## config.mk

```make
export PLATFORM = ihp-sg13g2
export DESIGN_NAME = i2c_resp_regs
export DESIGN_NICKNAME = d
export VERILOG_FILES = /design/src/rtl/i2c_resp_regs.sv
export SDC_FILE = /design/constraint.sdc
export NUM_CORES = 1
export LEC_CHECK = 0
export ABC_CLOCK_PERIOD_IN_PS = 1400
export BUFFER_PORTS_ARGS = -buffer_cell sg13g2_buf_4
export CAP_MARGIN = 30
export CORE_MARGIN = 18
export CORE_UTILIZATION = 35
export CTS_CLUSTER_SIZE = 6
export DETAILED_ROUTE_END_ITERATION = 10
export SYNTH_ARGS = -nofsm -noshare
export SYNTH_HDL_FRONTEND = slang
export SYNTH_SLANG_ARGS = --single-unit
```

## constraint.sdc

```tcl
create_clock -name CLK40 -period 1.4 [get_ports CLK40]
set_input_delay 0.28 -clock CLK40 [delete_from_list [all_inputs] [get_ports CLK40]]
set_output_delay 0.28 -clock CLK40 [all_outputs]
set_load 0.02 [all_outputs]
```

## src/rtl/i2c_resp_regs.sv

```systemverilog
// I2C target with a byte-wide register bus and auto-incrementing pointer.
// SCL/SDA are oversampled on CLK40, filtered, then decoded by one FSM.
module i2c_resp_regs #(
    parameter logic [6:0] SLAVE_ADDR = 7'h50,
    parameter int         PTR_BITS   = 4,
    parameter int         FILT_LEN   = 3
) (
    input  logic                CLK40,
    input  logic                RST_N,
    input  logic                SCL_IN,
    input  logic                SDA_IN,
    output logic                SDA_OE,
    output logic [PTR_BITS-1:0] REG_ADDR,
    output logic [7:0]          REG_WDATA,
    output logic                REG_WE,
    input  logic [7:0]          REG_RDATA,
    output logic                SELECTED,
    output logic                BUS_BUSY
);

    localparam int             CW     = $clog2(FILT_LEN + 1);
    localparam logic [CW-1:0]  C_LAST = CW'(FILT_LEN - 1);

    typedef enum logic [3:0] {
        S_IDLE,
        S_ADDR,
        S_ADDR_ACK,
        S_PTR,
        S_PTR_ACK,
        S_WDATA,
        S_WDATA_ACK,
        S_RDATA,
        S_RDATA_ACK,
        S_WAIT_STOP
    } state_t;

    logic                r_scl_s1;
    logic                r_scl_s2;
    logic                r_sda_s1;
    logic                r_sda_s2;
    logic                r_scl_f;
    logic                r_sda_f;
    logic [CW-1:0]       r_scl_cnt;
    logic [CW-1:0]       r_sda_cnt;
    logic                r_scl_d;
    logic                r_sda_d;

    state_t              r_state;
    logic [2:0]          r_bit_cnt;
    logic [6:0]          r_rx;
    logic [6:0]          r_tx;
    logic                r_rw;
    logic                r_ack_pend;
    logic                r_full;
    logic                r_inc_pend;
    logic                r_oe;
    logic                r_sel;
    logic                r_busy;
    logic                r_we;
    logic [7:0]          r_wdata;
    logic [PTR_BITS-1:0] r_ptr;

    logic                w_scl_rise;
    logic                w_scl_fall;
    logic                w_start;
    logic                w_stop;
    logic [7:0]          w_byte;

    // Two-flop synchronizers; idle bus level is high.
    always_ff @(posedge CLK40 or negedge RST_N) begin
        if (!RST_N) begin
            r_scl_s1 <= 1'b1;
            r_scl_s2 <= 1'b1;
            r_sda_s1 <= 1'b1;
            r_sda_s2 <= 1'b1;
        end else begin
            r_scl_s1 <= SCL_IN;
            r_scl_s2 <= r_scl_s1;
            r_sda_s1 <= SDA_IN;
            r_sda_s2 <= r_sda_s1;
        end
    end

    // SCL filter: accept a new level after FILT_LEN equal samples.
    always_ff @(posedge CLK40 or negedge RST_N) begin
        if (!RST_N) begin
            r_scl_f   <= 1'b1;
            r_scl_cnt <= '0;
        end else if (r_scl_s2 != r_scl_f) begin
            if (r_scl_cnt == C_LAST) begin
                r_scl_f   <= r_scl_s2;
                r_scl_cnt <= '0;
            end else begin
                r_scl_cnt <= r_scl_cnt + 1'b1;
            end
        end else begin
            r_scl_cnt <= '0;
        end
    end

    // SDA filter: same rule as SCL so both lines see equal latency.
    always_ff @(posedge CLK40 or negedge RST_N) begin
        if (!RST_N) begin
            r_sda_f   <= 1'b1;
            r_sda_cnt <= '0;
        end else if (r_sda_s2 != r_sda_f) begin
            if (r_sda_cnt == C_LAST) begin
                r_sda_f   <= r_sda_s2;
                r_sda_cnt <= '0;
            end else begin
                r_sda_cnt <= r_sda_cnt + 1'b1;
            end
        end else begin
            r_sda_cnt <= '0;
        end
    end

    // Previous filtered levels for edge and bus-condition detection.
    always_ff @(posedge CLK40 or negedge RST_N) begin
        if (!RST_N) begin
            r_scl_d <= 1'b1;
            r_sda_d <= 1'b1;
        end else begin
            r_scl_d <= r_scl_f;
            r_sda_d <= r_sda_f;
        end
    end

    assign w_scl_rise = r_scl_f & ~r_scl_d;
    assign w_scl_fall = ~r_scl_f & r_scl_d;
    assign w_start    = r_scl_f & r_sda_d & ~r_sda_f;
    assign w_stop     = r_scl_f & ~r_sda_d & r_sda_f;
    assign w_byte     = {r_rx, r_sda_f};

    // Protocol FSM with registered bus and register-port outputs.
    always_ff @(posedge CLK40 or negedge RST_N) begin
        if (!RST_N) begin
            r_state    <= S_IDLE;
            r_bit_cnt  <= 3'd0;
            r_rx       <= '0;
            r_tx       <= '0;
            r_rw       <= 1'b0;
            r_ack_pend <= 1'b0;
            r_full     <= 1'b0;
            r_inc_pend <= 1'b0;
            r_oe       <= 1'b0;
            r_sel      <= 1'b0;
            r_busy     <= 1'b0;
            r_we       <= 1'b0;
            r_wdata    <= 8'h00;
            r_ptr      <= '0;
        end else begin
            r_we <= 1'b0;
            if (r_inc_pend) begin
                r_ptr      <= r_ptr + 1'b1;
                r_inc_pend <= 1'b0;
            end
            if (w_start) begin
                r_state    <= S_ADDR;
                r_bit_cnt  <= 3'd0;
                r_ack_pend <= 1'b0;
                r_full     <= 1'b0;
                r_oe       <= 1'b0;
                r_sel      <= 1'b0;
                r_busy     <= 1'b1;
            end else if (w_stop) begin
                r_state    <= S_IDLE;
                r_bit_cnt  <= 3'd0;
                r_ack_pend <= 1'b0;
                r_full     <= 1'b0;
                r_oe       <= 1'b0;
                r_sel      <= 1'b0;
                r_busy     <= 1'b0;
            end else begin
                case (r_state)
                    S_IDLE, S_WAIT_STOP: begin
                        r_oe <= 1'b0;
                    end
                    S_ADDR: begin
                        if (w_scl_rise) begin
                            r_rx      <= w_byte[6:0];
                            r_bit_cnt <= r_bit_cnt + 3'd1;
                            if (r_bit_cnt == 3'd7) begin
                                if (w_byte[7:1] == SLAVE_ADDR) begin
                                    r_rw       <= w_byte[0];
                                    r_ack_pend <= 1'b1;
                                end else begin
                                    r_state <= S_WAIT_STOP;
                                end
                            end
                        end else if (w_scl_fall && r_ack_pend) begin
                            r_ack_pend <= 1'b0;
                            r_oe       <= 1'b1;
                            r_sel      <= 1'b1;
                            r_state    <= S_ADDR_ACK;
                        end
                    end
                    S_ADDR_ACK: begin
                        if (w_scl_fall) begin
                            if (r_rw) begin
                                r_tx    <= REG_RDATA[6:0];
                                r_oe    <= ~REG_RDATA[7];
                                r_state <= S_RDATA;
                            end else begin
                                r_oe    <= 1'b0;
                                r_state <= S_PTR;
                            end
                        end
                    end
                    S_PTR: begin
                        if (w_scl_rise) begin
                            r_rx      <= w_byte[6:0];
                            r_bit_cnt <= r_bit_cnt + 3'd1;
                            if (r_bit_cnt == 3'd7) begin
                                r_ptr      <= w_byte[PTR_BITS-1:0];
                                r_ack_pend <= 1'b1;
                            end
                        end else if (w_scl_fall && r_ack_pend) begin
                            r_ack_pend <= 1'b0;
                            r_oe       <= 1'b1;
                            r_state    <= S_PTR_ACK;
                        end
                    end
                    S_PTR_ACK: begin
                        if (w_scl_fall) begin
                            r_oe    <= 1'b0;
                            r_state <= S_WDATA;
                        end
                    end
                    S_WDATA: begin
                        if (w_scl_rise) begin
                            r_rx      <= w_byte[6:0];
                            r_bit_cnt <= r_bit_cnt + 3'd1;
                            if (r_bit_cnt == 3'd7) begin
                                r_wdata    <= w_byte;
                                r_we       <= 1'b1;
                                r_inc_pend <= 1'b1;
                                r_ack_pend <= 1'b1;
                            end
                        end else if (w_scl_fall && r_ack_pend) begin
                            r_ack_pend <= 1'b0;
                            r_oe       <= 1'b1;
                            r_state    <= S_WDATA_ACK;
                        end
                    end
                    S_WDATA_ACK: begin
                        if (w_scl_fall) begin
                            r_oe    <= 1'b0;
                            r_state <= S_WDATA;
                        end
                    end
                    S_RDATA: begin
                        if (w_scl_rise) begin
                            r_bit_cnt <= r_bit_cnt + 3'd1;
                            if (r_bit_cnt == 3'd7) begin
                                r_full <= 1'b1;
                            end
                        end else if (w_scl_fall) begin
                            if (r_full) begin
                                r_full  <= 1'b0;
                                r_oe    <= 1'b0;
                                r_ptr   <= r_ptr + 1'b1;
                                r_state <= S_RDATA_ACK;
                            end else begin
                                r_tx <= {r_tx[5:0], 1'b0};
                                r_oe <= ~r_tx[6];
                            end
                        end
                    end
                    S_RDATA_ACK: begin
                        if (w_scl_rise) begin
                            if (r_sda_f) begin
                                r_sel   <= 1'b0;
                                r_state <= S_WAIT_STOP;
                            end
                        end else if (w_scl_fall) begin
                            r_tx    <= REG_RDATA[6:0];
                            r_oe    <= ~REG_RDATA[7];
                            r_state <= S_RDATA;
                        end
                    end
                    default: begin
                        r_oe    <= 1'b0;
                        r_state <= S_IDLE;
                    end
                endcase
            end
        end
    end

    assign SDA_OE    = r_oe;
    assign REG_ADDR  = r_ptr;
    assign REG_WDATA = r_wdata;
    assign REG_WE    = r_we;
    assign SELECTED  = r_sel;
    assign BUS_BUSY  = r_busy;

endmodule

```

## ihp-sg13g2_excerpts/config.mk

```make
# Excerpt of ihp-sg13g2/config.mk
# A value set with ?= is a default, which the design's own settings replace.
export DONT_USE_CELLS += \
sg13g2_lgcp_1 \
sg13g2_sighold \
sg13g2_slgcp_1 \
sg13g2_dfrbp_2
export MIN_ROUTING_LAYER    ?= Metal2
export MAX_ROUTING_LAYER    ?= Metal5
```

## ihp-sg13g2_excerpts/tech.lef

```lef
# Excerpt of ihp-sg13g2/lef/sg13g2_tech.lef
LAYER Metal1
  TYPE ROUTING ;
  DIRECTION HORIZONTAL ;
  PITCH 0.42 ;
  WIDTH 0.16 ;
END Metal1
LAYER Metal2
  TYPE ROUTING ;
  DIRECTION VERTICAL ;
  PITCH 0.48 ;
  WIDTH 0.20 ;
END Metal2
LAYER Metal3
  TYPE ROUTING ;
  DIRECTION HORIZONTAL ;
  PITCH 0.42 ;
  WIDTH 0.20 ;
END Metal3
LAYER Metal4
  TYPE ROUTING ;
  DIRECTION VERTICAL ;
  PITCH 0.48 ;
  WIDTH 0.20 ;
END Metal4
LAYER Metal5
  TYPE ROUTING ;
  DIRECTION HORIZONTAL ;
  PITCH 0.42 ;
  WIDTH 0.20 ;
END Metal5
# Excerpt of ihp-sg13g2/lef/sg13g2_stdcell.lef
SITE CoreSite
  CLASS CORE ;
  SIZE 0.48 BY 3.78 ;
END CoreSite
```

## ihp-sg13g2_excerpts/setRC.tcl

```tcl
# Excerpt of ihp-sg13g2/setRC.tcl
# Resistance in kohm and capacitance in pF, per um of wire. Final timing uses extracted values instead.
set_layer_rc -layer Metal2 -resistance 2.53519E-03 -capacitance 1.69121E-04
set_layer_rc -layer Metal3 -resistance 1.54329E-03 -capacitance 1.82832E-04
set_layer_rc -layer Metal4 -resistance 6.31424E-04 -capacitance 1.66454E-04
set_layer_rc -layer Metal5 -resistance 6.84051E-04 -capacitance 8.57431E-05
set_wire_rc -signal -resistance 2.07259E-03 -capacitance 1.73072E-04
set_wire_rc -clock -resistance 2.48603E-03 -capacitance 1.44812E-04
```

## ihp-sg13g2_excerpts/cells.lib

```liberty
/* An excerpt, not the whole library; the values are those that the flow read. Cells: for some kinds
   of gate, the type with the most instances after synthesis of the first run. Some cells of the
   worst setup path after synthesis of the first run are included. Delay tables are given for some
   arcs of that path. Where several tables fit an arc's edges, the slowest sets its delay; tables
   that set no delay on this path are left out. The other tables are samples, cut to their first
   index points. Other cells, attributes and tables are omitted. */
/* ihp-sg13g2/lib/sg13g2_stdcell_typ_1p20V_25C.lib */
library (sg13g2_stdcell_typ_1p20V_25C) {
  delay_model : table_lookup;
  capacitive_load_unit (1,pf);
  leakage_power_unit : "1pW";
  time_unit : "1ns";
  voltage_unit : "1V";
  nom_temperature : 25;
  nom_voltage : 1.2;
  operating_conditions (sg13g2_stdcell_typ_1p20V_25C) {
    process : 1;
    temperature : 25;
    voltage : 1.2;
  }
  power_lut_template (POWER_7x7ds1) {
    variable_1 : input_transition_time;
    variable_2 : total_output_net_capacitance;
  }
  lu_table_template (TIMING_DELAY_7x7ds1) {
    variable_1 : input_net_transition;
    variable_2 : total_output_net_capacitance;
  }
  power_lut_template (passive_POWER_7x1ds1) {
    variable_1 : input_transition_time;
  }
  cell (sg13g2_a221oi_1) {
    area : 14.5152;
    pin (Y) {
      direction : "output";
      function : "!((A1*A2)+(B1*B2)+C1)";
      timing () {
        related_pin : "B1";
        timing_sense : negative_unate;
        timing_type : combinational;
        when : "(A1 * !A2 * B2 * !C1)";
        cell_rise (TIMING_DELAY_7x7ds1) {
          index_1 ("0.0186, 0.0966, 0.174, 0.3294, 0.6408, 1.263, 2.5074");
          index_2 ("0.001, 0.0234, 0.039, 0.0648, 0.108, 0.18, 0.3");
          values ( \
            "0.0954356, 0.296232, 0.433787, 0.660945, 1.04095, 1.67418, 2.72955", \
            "0.122105, 0.32595, 0.464102, 0.691878, 1.0722, 1.70558, 2.76193", \
            "0.141586, 0.351917, 0.490416, 0.718543, 1.0994, 1.73289, 2.78956", \
            "0.169938, 0.40228, 0.54362, 0.772564, 1.15366, 1.78748, 2.84372", \
            "0.207464, 0.48954, 0.64349, 0.881386, 1.26593, 1.90095, 2.95675", \
            "0.254606, 0.618826, 0.801697, 1.06937, 1.4767, 2.12261, 3.17955", \
            "0.323366, 0.80188, 1.03714, 1.36095, 1.83484, 2.5348, 3.6255" \
          );
        }
      }
    }
    pin (A1) {
      direction : "input";
      capacitance : 0.00296655;
    }
    pin (A2) {
      direction : "input";
      capacitance : 0.00300247;
    }
    pin (B1) {
      direction : "input";
      capacitance : 0.00292453;
    }
    pin (B2) {
      direction : "input";
      capacitance : 0.00302059;
    }
    pin (C1) {
      direction : "input";
      capacitance : 0.0028559;
    }
  }
  cell (sg13g2_dfrbpq_1) {
    area : 48.9888;
    cell_leakage_power : 510.516;
    pin (Q) {
      direction : "output";
      function : "IQ";
      timing () {
        related_pin : "CLK";
        timing_sense : non_unate;
        timing_type : rising_edge;
        cell_rise (TIMING_DELAY_7x7ds1) {
          index_1 ("0.0186, 0.0966, 0.174, 0.3294, 0.6408, 1.263, 2.5074");
          index_2 ("0.001, 0.0234, 0.039, 0.0648, 0.108, 0.18, 0.3");
          values ( \
            "0.156312, 0.221556, 0.264872, 0.336742, 0.456284, 0.655461, 0.98727", \
            "0.193883, 0.259702, 0.303134, 0.374646, 0.494267, 0.693571, 1.02603", \
            "0.219552, 0.28525, 0.328671, 0.400172, 0.519756, 0.718981, 1.05283", \
            "0.258003, 0.323679, 0.367198, 0.438686, 0.558207, 0.75734, 1.0894", \
            "0.313349, 0.378983, 0.422406, 0.494019, 0.613563, 0.812697, 1.14462", \
            "0.389671, 0.455303, 0.498808, 0.570266, 0.689911, 0.889149, 1.22102", \
            "0.492522, 0.55849, 0.601935, 0.673454, 0.793027, 0.992345, 1.32417" \
          );
        }
      }
    }
    pin (CLK) {
      direction : "input";
      capacitance : 0.00276968;
      internal_power () {
        rise_power (passive_POWER_7x1ds1) {
          index_1 ("0.0186, 0.0966");
          values ( \
            "0.0110468, 0.0106605" \
          );
        }
      }
    }
    pin (D) {
      direction : "input";
      capacitance : 0.00141962;
    }
    pin (RESET_B) {
      direction : "input";
      capacitance : 0.00508666;
    }
    ff (IQ,IQN) {
      clear : "RESET_B'";
      clocked_on : "CLK";
      next_state : "D";
    }
  }
  cell (sg13g2_mux2_1) {
    area : 18.144;
    cell_leakage_power : 246.339;
    pin (X) {
      direction : "output";
      function : "(!S*A0)+(S*A1)";
      internal_power () {
        related_pin : "S";
        rise_power (POWER_7x7ds1) {
          index_1 ("0.0186, 0.0966");
          index_2 ("0.001, 0.0234");
          values ( \
            "0.00907677, 0.00945737", \
            "0.00898543, 0.00934673" \
          );
        }
      }
    }
    pin (A0) {
      direction : "input";
      capacitance : 0.00278055;
    }
    pin (A1) {
      direction : "input";
      capacitance : 0.00288461;
    }
    pin (S) {
      direction : "input";
      capacitance : 0.00505031;
    }
  }
  cell (sg13g2_nand2_1) {
    area : 7.2576;
    pin (Y) {
      direction : "output";
      function : "!(A*B)";
      timing () {
        related_pin : "B";
        timing_sense : negative_unate;
        timing_type : combinational;
        cell_fall (TIMING_DELAY_7x7ds1) {
          index_1 ("0.0186, 0.0966, 0.174, 0.3294, 0.6408, 1.263, 2.5074");
          index_2 ("0.001, 0.0234, 0.039, 0.0648, 0.108, 0.18, 0.3");
          values ( \
            "0.0350609, 0.128175, 0.191859, 0.297118, 0.473446, 0.766725, 1.25585", \
            "0.0596944, 0.16506, 0.229528, 0.335047, 0.5114, 0.805367, 1.2942", \
            "0.0739712, 0.196359, 0.264002, 0.370969, 0.547623, 0.84148, 1.33094", \
            "0.0923331, 0.247586, 0.323694, 0.43819, 0.618674, 0.913244, 1.40263", \
            "0.116725, 0.327295, 0.421046, 0.55329, 0.750662, 1.05624, 1.54838", \
            "0.151386, 0.445147, 0.56843, 0.735453, 0.970356, 1.31214, 1.83084", \
            "0.202186, 0.606791, 0.781096, 1.00635, 1.30755, 1.72415, 2.31785" \
          );
        }
      }
    }
    pin (A) {
      direction : "input";
      capacitance : 0.00288593;
    }
    pin (B) {
      direction : "input";
      capacitance : 0.00297812;
    }
  }
  cell (sg13g2_o21ai_1) {
    area : 9.072;
    cell_leakage_power : 126.64;
    pin (Y) {
      direction : "output";
      function : "!((A1+A2)*B1)";
    }
    pin (A1) {
      direction : "input";
      capacitance : 0.00337155;
    }
    pin (A2) {
      direction : "input";
      capacitance : 0.0033406;
    }
    pin (B1) {
      direction : "input";
      capacitance : 0.00320963;
    }
  }
}
```

== Word level (Yosys, flattened, before mapping) ==
Cells that the tools add are included.
Widths: inputs -> output; s select.

* Add/subtract/negate cells: 4
* $mul: 0
* Divide/modulo/power cells: 0
* $lt $le $gt $ge: 0
* Equal/unequal tests: 48
* Shift-type cells: 0
* Mux-type cells: 83
* Bitwise logic cells: 14
* Reductions and logical operators: 27

{| class="wikitable"
|+ Operator list
! kind !! count
|-
| $mux 4 || 26
|-
| $ne 4x4->1 const B || 14
|-
| $mux 7 || 7
|-
| $mux 1 || 35
|-
| $pmux 4 s8 || 1
|-
| $ne 5x5->1 const B || 6
|-
| $pmux 7 s3 || 1
|-
| $eq 4x3->1 const B || 4
|-
| $mux 3 || 5
|-
| $reduce_and 15->1 || 1
|-
| $ne 2x2->1 const B || 7
|-
| $ne 4x1->1 const B || 3
|-
| $reduce_bool 3->1 || 4
|-
| $reduce_bool 4->1 || 3
|-
| $reduce_and 10->1 || 1
|-
| $reduce_and 5->1 || 2
|-
| $eq 4x2->1 const B || 2
|-
| $eq 4x4->1 const B || 2
|-
| $mux 2 || 4
|-
| $not 1->1 || 8
|-
| $pmux 4 s2 || 1
|-
| $reduce_and 4->1 || 2
|-
| $reduce_and 8->1 || 1
|-
| $eq 7x7->1 const B || 1
|-
| other kinds (22) || 35
|}

* Bits in registers: 52
* Latch bits: 0
* RAM bits: 0
* ROM bits: 0
* Output and inout bits: 16
* Word-level logic and storage cells: 199
* Memories: 0

== Logic depth before layout (Yosys ltp) ==
Gate-level depths: netlist of the first run.

* Depth after elaboration: 8
* Depth in mapped cells: 8
* Depth with buffers taken out: 6

== Worst setup path before layout of the first run ==
Ideal clock, no wire load.

* Path kind: register -> register
* Start: register r_scl_f
* End: register r_state[0]
* Data arrival time: 1.028 ns
* Required time: 1.281 ns
* Slack: 0.253 ns
* Cell stages (with the launch flop): 7
* Buffers on the path: 0
* Clock period less this slack: 1.147 ns
* Cell sequence: dfrbpq_1 nor2b_2 nand2_1 a221oi_1 nand3_1 a21o_1 mux2_1

* Word-level cells in the longest chain between the ends: 5

{| class="wikitable"
|+ Ends and longest elaborated chain
! element !! RTL line !! text
|-
| start, declared || 41 || <nowiki>logic r_scl_f;</nowiki>
|-
| start signal, assigned || 91 || <nowiki>r_scl_f <= r_scl_s2;</nowiki>
|-
| $and 1x1->1 or $not 1->1 (tied branches) || 129, 130 ||
|-
| $mux 4 (tied with other cells) || 180 || <nowiki>if (w_scl_rise) begin</nowiki>
|-
| $pmux 4 s8 or $logic_and 1x1->1 (tied branches) || -- ||
|-
| $mux 4 (tied with other cells) || 166 || <nowiki>end else if (w_stop) begin</nowiki>
|-
| $mux 4 or $reduce_and 15->1 (tied branches) || -- ||
|-
| end signal, assigned || 159 || <nowiki>r_state <= S_ADDR;</nowiki>
|-
| end signal, assigned || 167 || <nowiki>r_state <= S_IDLE;</nowiki>
|-
| end signal, assigned || 188 || <nowiki>r_state <= S_WAIT_STOP;</nowiki>
|-
| end, declared || 48 || <nowiki>state_t r_state;</nowiki>
|}

Parallel ways exist; a longest one is shown, timed or not.
A chain may end at the register's enable or synchronous reset.

== Worst setup path after layout of the first run ==
* Start: register r_state[1]
* End: register r_state[1]

* Word-level cells in the longest chain between the ends: 5

{| class="wikitable"
|+ Ends and longest elaborated chain
! element !! RTL line !! text
|-
| start signal, assigned || 138 || <nowiki>r_state <= S_IDLE;</nowiki>
|-
| start signal, assigned || 159 ||
|-
| start signal, assigned || 167 ||
|-
| $eq 4x4->1 (tied with other cells) || 175 || <nowiki>case (r_state)</nowiki>
|-
| $reduce_or 2->1 (on tied branches) || -- ||
|-
| $pmux 4 s8 || 175 ||
|-
| $mux 4 || 166 ||
|-
| $mux 4 || 158 || <nowiki>if (w_start) begin</nowiki>
|}

Parallel ways exist; a longest one is shown, timed or not.

== Cells and area after synthesis of the first run, for the excerpt's cell types ==
{| class="wikitable"
|+ Instances and area
! cell !! count !! area of all instances (um^2)
|-
| dfrbpq_1 || 52 || 2,547.4
|-
| o21ai_1 || 34 || 308.4
|-
| mux2_1 || 32 || 580.6
|-
| nand2_1 || 17 || 123.4
|-
| a221oi_1 || 1 || 14.5
|-
| types not in the excerpt (26) || 157 || 1,529.3
|-
| total || 293 || 5,103.6
|}

== Slew, load and delay along the worst setup path after synthesis of the first run ==
Ideal clock, no wire load.

* Path kind: register -> register
* Clock arrival at the launching flip-flop: 0.0000 ns

{| class="wikitable"
|+ Arc by arc
! cell !! arc !! edges !! input transition (ns) !! load (pF) !! arc delay (ns)
|-
| dfrbpq_1 || CLK to Q || rise to rise || 0.0000 || 0.0207 || 0.2046
|-
| nor2b_2 || B_N to Y || rise to rise || 0.0928 || 0.0155 || 0.1576
|-
| nand2_1 || B to Y || rise to fall || 0.0879 || 0.0058 || 0.0790
|-
| a221oi_1 || B1 to Y || fall to rise || 0.0539 || 0.0031 || 0.1265
|-
| nand3_1 || C to Y || rise to fall || 0.1093 || 0.0140 || 0.1684
|-
| a21o_1 || A2 to X || fall to fall || 0.1417 || 0.0078 || 0.1644
|-
| mux2_1 || S to X || fall to rise || 0.0426 || 0.0014 || 0.1271
|}

* Data arrival time: 1.0276 ns
* Required time: 1.2806 ns
* Slack: 0.2531 ns

==> impl_metrics.toml, run 1 <==
[power]
p_clk_share_pct = 13.2
p_per_area_nw_per_um2 = 740
vdd_drop_max_mv = 9.09
power.switching_mw = 1.12
combinationalPowerShare_pct = 26.1
p_sw_share_pct = 26.2
power_frac_seq_pct = 60.7
intPower_mw = 3.15
total_leakage_power_nw = 549

[synthesis]
yosysWarnings = 1
syn_inst = 293
yosysTopAreaCell = "dfrbpq_1"
synthFlopType = "dfrbpq_1"
synth.most_common_cell = "dfrbpq_1"
yosysSeqAreaShare_pct = 49.9
ys_ff_latch = 52
yosys.cell_types.count = 31
avgSynthCellArea_um2 = 17.4
synth_top_area_share_pct = 49.9
synthesis.area_um2 = 5100
syn_nets = 305
yosys-top-cells-area = "dfrbpq_1, mux2_1, o21ai_1, nor2_1, xnor2_1"
synth_common_cells = "dfrbpq_1, o21ai_1, mux2_1"

[placed_design]
dpl_cell_area_um2 = 5620
gp_congestion = 0.460
dp_hpwl_um = 6640
io_buffers = 27

[timing]
setup_viol = 0
fmax_mhz = 782
fin_crit_ns = 1.28
final-hold-violation-count = 0
tns_ns = 0
drv_fanout = 0
worst_pin_slew_ns = 0.254
rsz0062_at_grt = "no"
fin_crit_sh_pct = 91.3
relSlewSlack_pct = 89.9
fin_worst_skew_ns = 0.00590
finalMaxSlewViolations = 0

[critical_path]
path_buf_inv = 2
path_max_fanout = 8
criticalPathCategory = "reg -> reg"
slowest_stage = "dfrbpq_1"
crit_path_max_incr_delay_ns = 0.24
start_kind = "register"
end_kind = "register"
worstPathCellList = "buf_2, nand2_1, nor2_2, a221oi_1, nand3_1, buf_1, or2_1, o21ai_1"
cp.required_ns = 1.51
worstPathArrival_ns = 1.39
crit_family = "simple AND/OR/NAND/NOR gates"

[min_path]
min_path_type = "in -> reg"

[clock_tree]
clkSinkCount = 52
cts_tree = "built"
numCtsBuffers = 9
clk_latency_ns = 0.23
cts-root-buf = "buf_4"
post-cts-setup-buffer-count = 0
path_clk_slew_ns = 0.05
htreeDepth = 3
clockBufferDepth = 2

[global_routing]
antenna_found_initial = 0
grt_usage_pct = 5.01
globalRoute.totalOverflow = 0
grt_pass1_vias = 2389
grt_pass1_wl_um = 14200
grt_max_degree = 9

[detailed_routing]
drc = 0
avgRoutedWirePerCell_um = 24.1
drtIter0Drc = 123
via_per_inst = 6.38
via_count = 2257
routed_wl_um = 8540
first_pass_iters = 4
drt.antenna.violating_nets = 0

[floorplanning]
die_h_um = 157
io_pins = 28
die_area_um2 = 24600
start_util_pct = 36.2
die_w_um = 157
coreArea_um2 = 14100
well_tap_count = 0
num_rows = 31

[layout]
antenna_cells = 0
fillers = 868
nets = 364
final_core_util_pct = 40.9
syn_to_final_growth_pct = 13.1
stdcell_area_um2 = 5770
drive_gt1_share_pct = 14.7

[run]
drv_cap = 0

[status]
status = "complete, no violations"
[final timing paths]
check	from	slack, ns	to	cells after the start
setup / recovery	r_state[1]$_DFFE_PN0P_	0.12	r_state[1]$_DFFE_PN0P_	8
hold / removal	SDA_IN	0.16	r_sda_s1$_DFF_PN1_	2
hold reg to reg	r_sda_s1$_DFF_PN1_	0.20	r_sda_s2$_DFF_PN1_	0
setup reg to reg	r_state[1]$_DFFE_PN0P_	0.12	r_state[1]$_DFFE_PN0P_	8
max in group asynchronous	RST_N	0.80	r_tx[5]$_DFFE_PN0P_	3
min in group asynchronous	RST_N	0.24	r_scl_d$_DFF_PN1_	1
[flip-flops by register name (all words and copies together) (netlist names), 2 cells and up]
signal     count
REG_ADDR       4
REG_WDATA      8
r_bit_cnt      3
r_rx           7
r_scl_cnt      2
r_sda_cnt      2
r_state        4
r_tx           7
[per-layer routing]
layer | vias up | global-route usage (%) | wire length, um
Metal5 | - | 0 | 17
Metal4 | 3 | 0 | 202
Metal3 | 43 | 8.52 | 4090
Metal2 | 1031 | 11.8 | 4230
Metal1 | 1180 | - | -
[through the flow]
| step | hold WS, ns | instances | power [mW] | setup WS, ns |
|---|---|---|---|---|
| final | 0.161 | 354 | 4.27 | 0.121 |
| after global routing | 0.137 | 354 | 4.51 | 0.0201 |
| after CTS | 0.144 | 354 | 4.29 | 0.124 |
| after detailed placement | 0.184 | 341 | 3.73 | 0.146 |
| after global placement | 0.185 | 341 | 3.71 | 0.127 |
| after floorplan | 0.184 | 293 | 3.40 | 0.253 |
[power by group through the flow]
| stage | clock network [mW] | logic, mW | registers, mW |
|---|---|---|---|
| floorplan | 0 | 0.828 | 2.57 |
| global placement | 0 | 1.10 | 2.61 |
| detailed placement | 0 | 1.11 | 2.62 |
| CTS | 0.583 | 1.11 | 2.59 |
| global route | 0.641 | 1.25 | 2.62 |
| finish | 0.564 | 1.12 | 2.59 |
[timing repair]
item                                    CTS  global route
hold buffers                              0             0
endpoints found under the setup margin    0             5
gates resized for setup                   0             2
[cell families after synthesis]
group,after synthesis,synth area share (%)
compound gates,61,11.5
mux,32,11.4
flops,52,49.9
buf+inv,26,4.23
simple gates,106,18.5
xor+xnor,16,4.55
[worst reg2reg max path: stages (launching register included)]
cell and delay (ns):
dfrbpq_1 0.24, buf_2 0.13, nand2_1 0.07, nor2_2 0.07, a221oi_1 0.18, nand3_1 0.14
buf_1 0.12, or2_1 0.13, o21ai_1 0.08
[layout make-up]
cell class / count / area [um^2] / share of cell area [%]
inverter: 11 / 59.9 / 1.04
clock buffer: 9 / 131 / 2.26
multi-input combinational: 215 / 2340 / 40.5
clock inverter: 4 / 21.8 / 0.377
sequential: 52 / 2550 / 44.1
timing repair buffer: 63 / 673 / 11.7
[cells in the final DEF, fill, tap and decap left out, types with 6 or more instances in the layout]
master,n
nor2b_1,9
or2_1,6
dfrbpq_1,52
o21ai_1,34
xnor2_1,10
buf_4,36
a21oi_1,15
nand2_1,17
inv_1,15
buf_1,25
mux2_1,32
a22oi_1,7
nor3_1,13
nand3_1,13
nand2b_1,11
xor2_1,6
buf_2,11
nor2_1,20
No activity file was read; power rests on OpenSTA's default activity.
==> run 2, diff against run 1 <==
--- a/config.mk
+++ b/config.mk
@@ -8,10 +8,15 @@
 export ABC_CLOCK_PERIOD_IN_PS = 1400
 export BUFFER_PORTS_ARGS = -buffer_cell sg13g2_buf_4
 export CAP_MARGIN = 30
+export CELL_PAD_IN_SITES_DETAIL_PLACEMENT = 1
+export CELL_PAD_IN_SITES_GLOBAL_PLACEMENT = 2
+export CORE_ASPECT_RATIO = 0.9
 export CORE_MARGIN = 18
 export CORE_UTILIZATION = 35
 export CTS_CLUSTER_SIZE = 6
 export DETAILED_ROUTE_END_ITERATION = 10
+export PLACE_DENSITY_LB_ADDON = 0.1
 export SYNTH_ARGS = -nofsm -noshare
 export SYNTH_HDL_FRONTEND = slang
 export SYNTH_SLANG_ARGS = --single-unit
+export TNS_END_PERCENT = 1
==> run 2 against run 1 <==
  * Utilization is 0.35 points lower
  * Flip-flop and latch count stayed put
  * Non-clock buffer count is 5 higher
  * Global-route usage is 0.79 points higher
  * Sequential share of layout area is 0.40 points lower
  * Worst hold slack better by 0.0013 ns
  * Largest cell class unchanged
  * Highest routed layer is now Metal4
==> impl_metrics.toml, run 2 (synthesized netlist as in run 1, its figures left out) <==
[layout]
layout_commonest_cell = "dfrbpq_1"
syn_to_final_growth_pct = 14.1
final_cell_mix = "dfrbpq_1, buf_4, o21ai_1"
largest_reg_flops = 8
nets = 369
antenna_cells = 0
drive_gt1_share_pct = 15.3

[floorplanning]
die_h_um = 151
coreArea_um2 = 14400
well_tap_count = 0
die_area_um2 = 24600
num_rows = 30
io_pins = 28
die_w_um = 163
start_util_pct = 35.5

[detailed_routing]
avgRoutedWirePerCell_um = 27.8
drt.antenna.violating_nets = 0
dr_wl_metal3_um = 4590
routed_wl_um = 9990
drt-metal2-wl_um = 5310
via_per_inst = 6.21
first_pass_iters = 4
route.metal4.wl_um = 90
via_count = 2229
drtIter0Drc = 126
drc = 0

[global_routing]
grt_usage_pct = 5.80
grt_pass1_vias = 2401
grt_pass1_wl_um = 16000
grt_max_degree = 9
globalRoute.totalOverflow = 0
antenna_found_initial = 0

[timing]
drv_fanout = 0
fin_worst_skew_ns = 0.00935
tns_ns = 0
fmax_mhz = 767
final-hold-violation-count = 0
fin_crit_sh_pct = 93.1
setup_viol = 0
finalMaxSlewViolations = 0
worst_pin_slew_ns = 0.284
relSlewSlack_pct = 88.7
rsz0062_at_grt = "no"
fin_crit_ns = 1.30

[placed_design]
gp_congestion = 0.455
io_buffers = 27
dp_hpwl_um = 7650

[critical_path]
path_max_fanout = 7
end_kind = "register"
r2r-start = "r_state[0]$_DFFE_PN0P_"
start_kind = "register"
cp.required_ns = 1.53
criticalPathCategory = "reg -> reg"
startpoint = "r_state[0]$_DFFE_PN0P_"
worstPathArrival_ns = 1.43

[clock_tree]
clkSinkCount = 52
path_clk_slew_ns = 0.06
clk_latency_ns = 0.24
clockBufferDepth = 2
hold_buffers = 0
numCtsBuffers = 9
htreeDepth = 3
cts_tree = "built"
cts-root-buf = "buf_4"

[power]
power.switching_mw = 1.19
power_mw = 4.35
power_frac_seq_pct = 59.3
intPower_mw = 3.17
p_sw_share_pct = 27.3
vdd_drop_max_mv = 6.02
total_leakage_power_nw = 534
p_clk_share_pct = 13.6
p_per_area_nw_per_um2 = 747
combinationalPowerShare_pct = 27.2

[run]
drv_cap = 0

[min_path]
min_path_type = "in -> reg"
worstHoldStart = "SDA_IN"

[status]
status = "complete, no violations"
[run 2: repair_timing]
item	4_1_cts	5_1_grt
gates resized for setup	0	2
setup buffers	0	0
endpoints found under the setup margin	0	6
[run 2: final timing paths]
check,slack [ns],endpoint,cells past startpoint
min,0.16,r_sda_s1$_DFF_PN1_,2
max reg2reg,0.1,r_state[0]$_DFFE_PN0P_,7
max in group asynchronous,0.80,r_sda_d$_DFF_PN1_,3
min reg2reg,0.19,r_scl_s2$_DFF_PN1_,0
min in group asynchronous,0.37,r_full$_DFFE_PN0P_,2
max,0.1,r_state[0]$_DFFE_PN0P_,7
[run 2: worst max-delay path, cell delays in order (launching register included)]
cell,delay [ns]
dfrbpq_1,0.26
buf_1,0.16
nand2b_1,0.12
nor4_1,0.17
a21oi_1,0.10
o21ai_1,0.11
a21o_1,0.12
mux2_1,0.16
[run 2: area by class of cell]
class | instances | area, um^2
Fill cell | 980 | 8540
Sequential cell | 52 | 2550
Multi-Input combinational cell | 215 | 2340
Timing Repair Buffer | 68 | 724
Clock buffer | 9 | 131
Inverter | 11 | 59.9
Clock inverter | 4 | 21.8
[run 2: per-layer routing]
layer / vias up / global-route usage (%) / share of wire (%)
Metal3: 15 / 9.47 / 46
Metal1: 1191 / - / -
Metal2: 1023 / 14.2 / 53
Metal4: 0 / 0.114 / 0.90
Metal5: - / 0 / 0
[run 2: per-stage QoR]
step	setup slack, ns	hold WS [ns]	instances	util (%)	area [um^2]
after floorplan	0.253	0.184	293	-	5100
after global placement	0.111	0.185	346	39.5	5670
after detailed placement	0.114	0.185	346	39.5	5670
after CTS	0.0881	0.149	359	40.5	5820
after global routing	0.000935	0.137	359	40.5	5830
final	0.0968	0.163	359	40.5	5830
[run 2: power by group through the flow]
stage / sequential [mW] / clock [mW] / combinational [mW]
6_report: 2.58 / 0.591 / 1.18
5_1_grt: 2.62 / 0.673 / 1.32
4_1_cts: 2.59 / 0.616 / 1.19
3_5_place_dp: 2.62 / 0 / 1.19
3_3_place_gp: 2.62 / 0 / 1.19
2_1_floorplan: 2.57 / 0 / 0.828
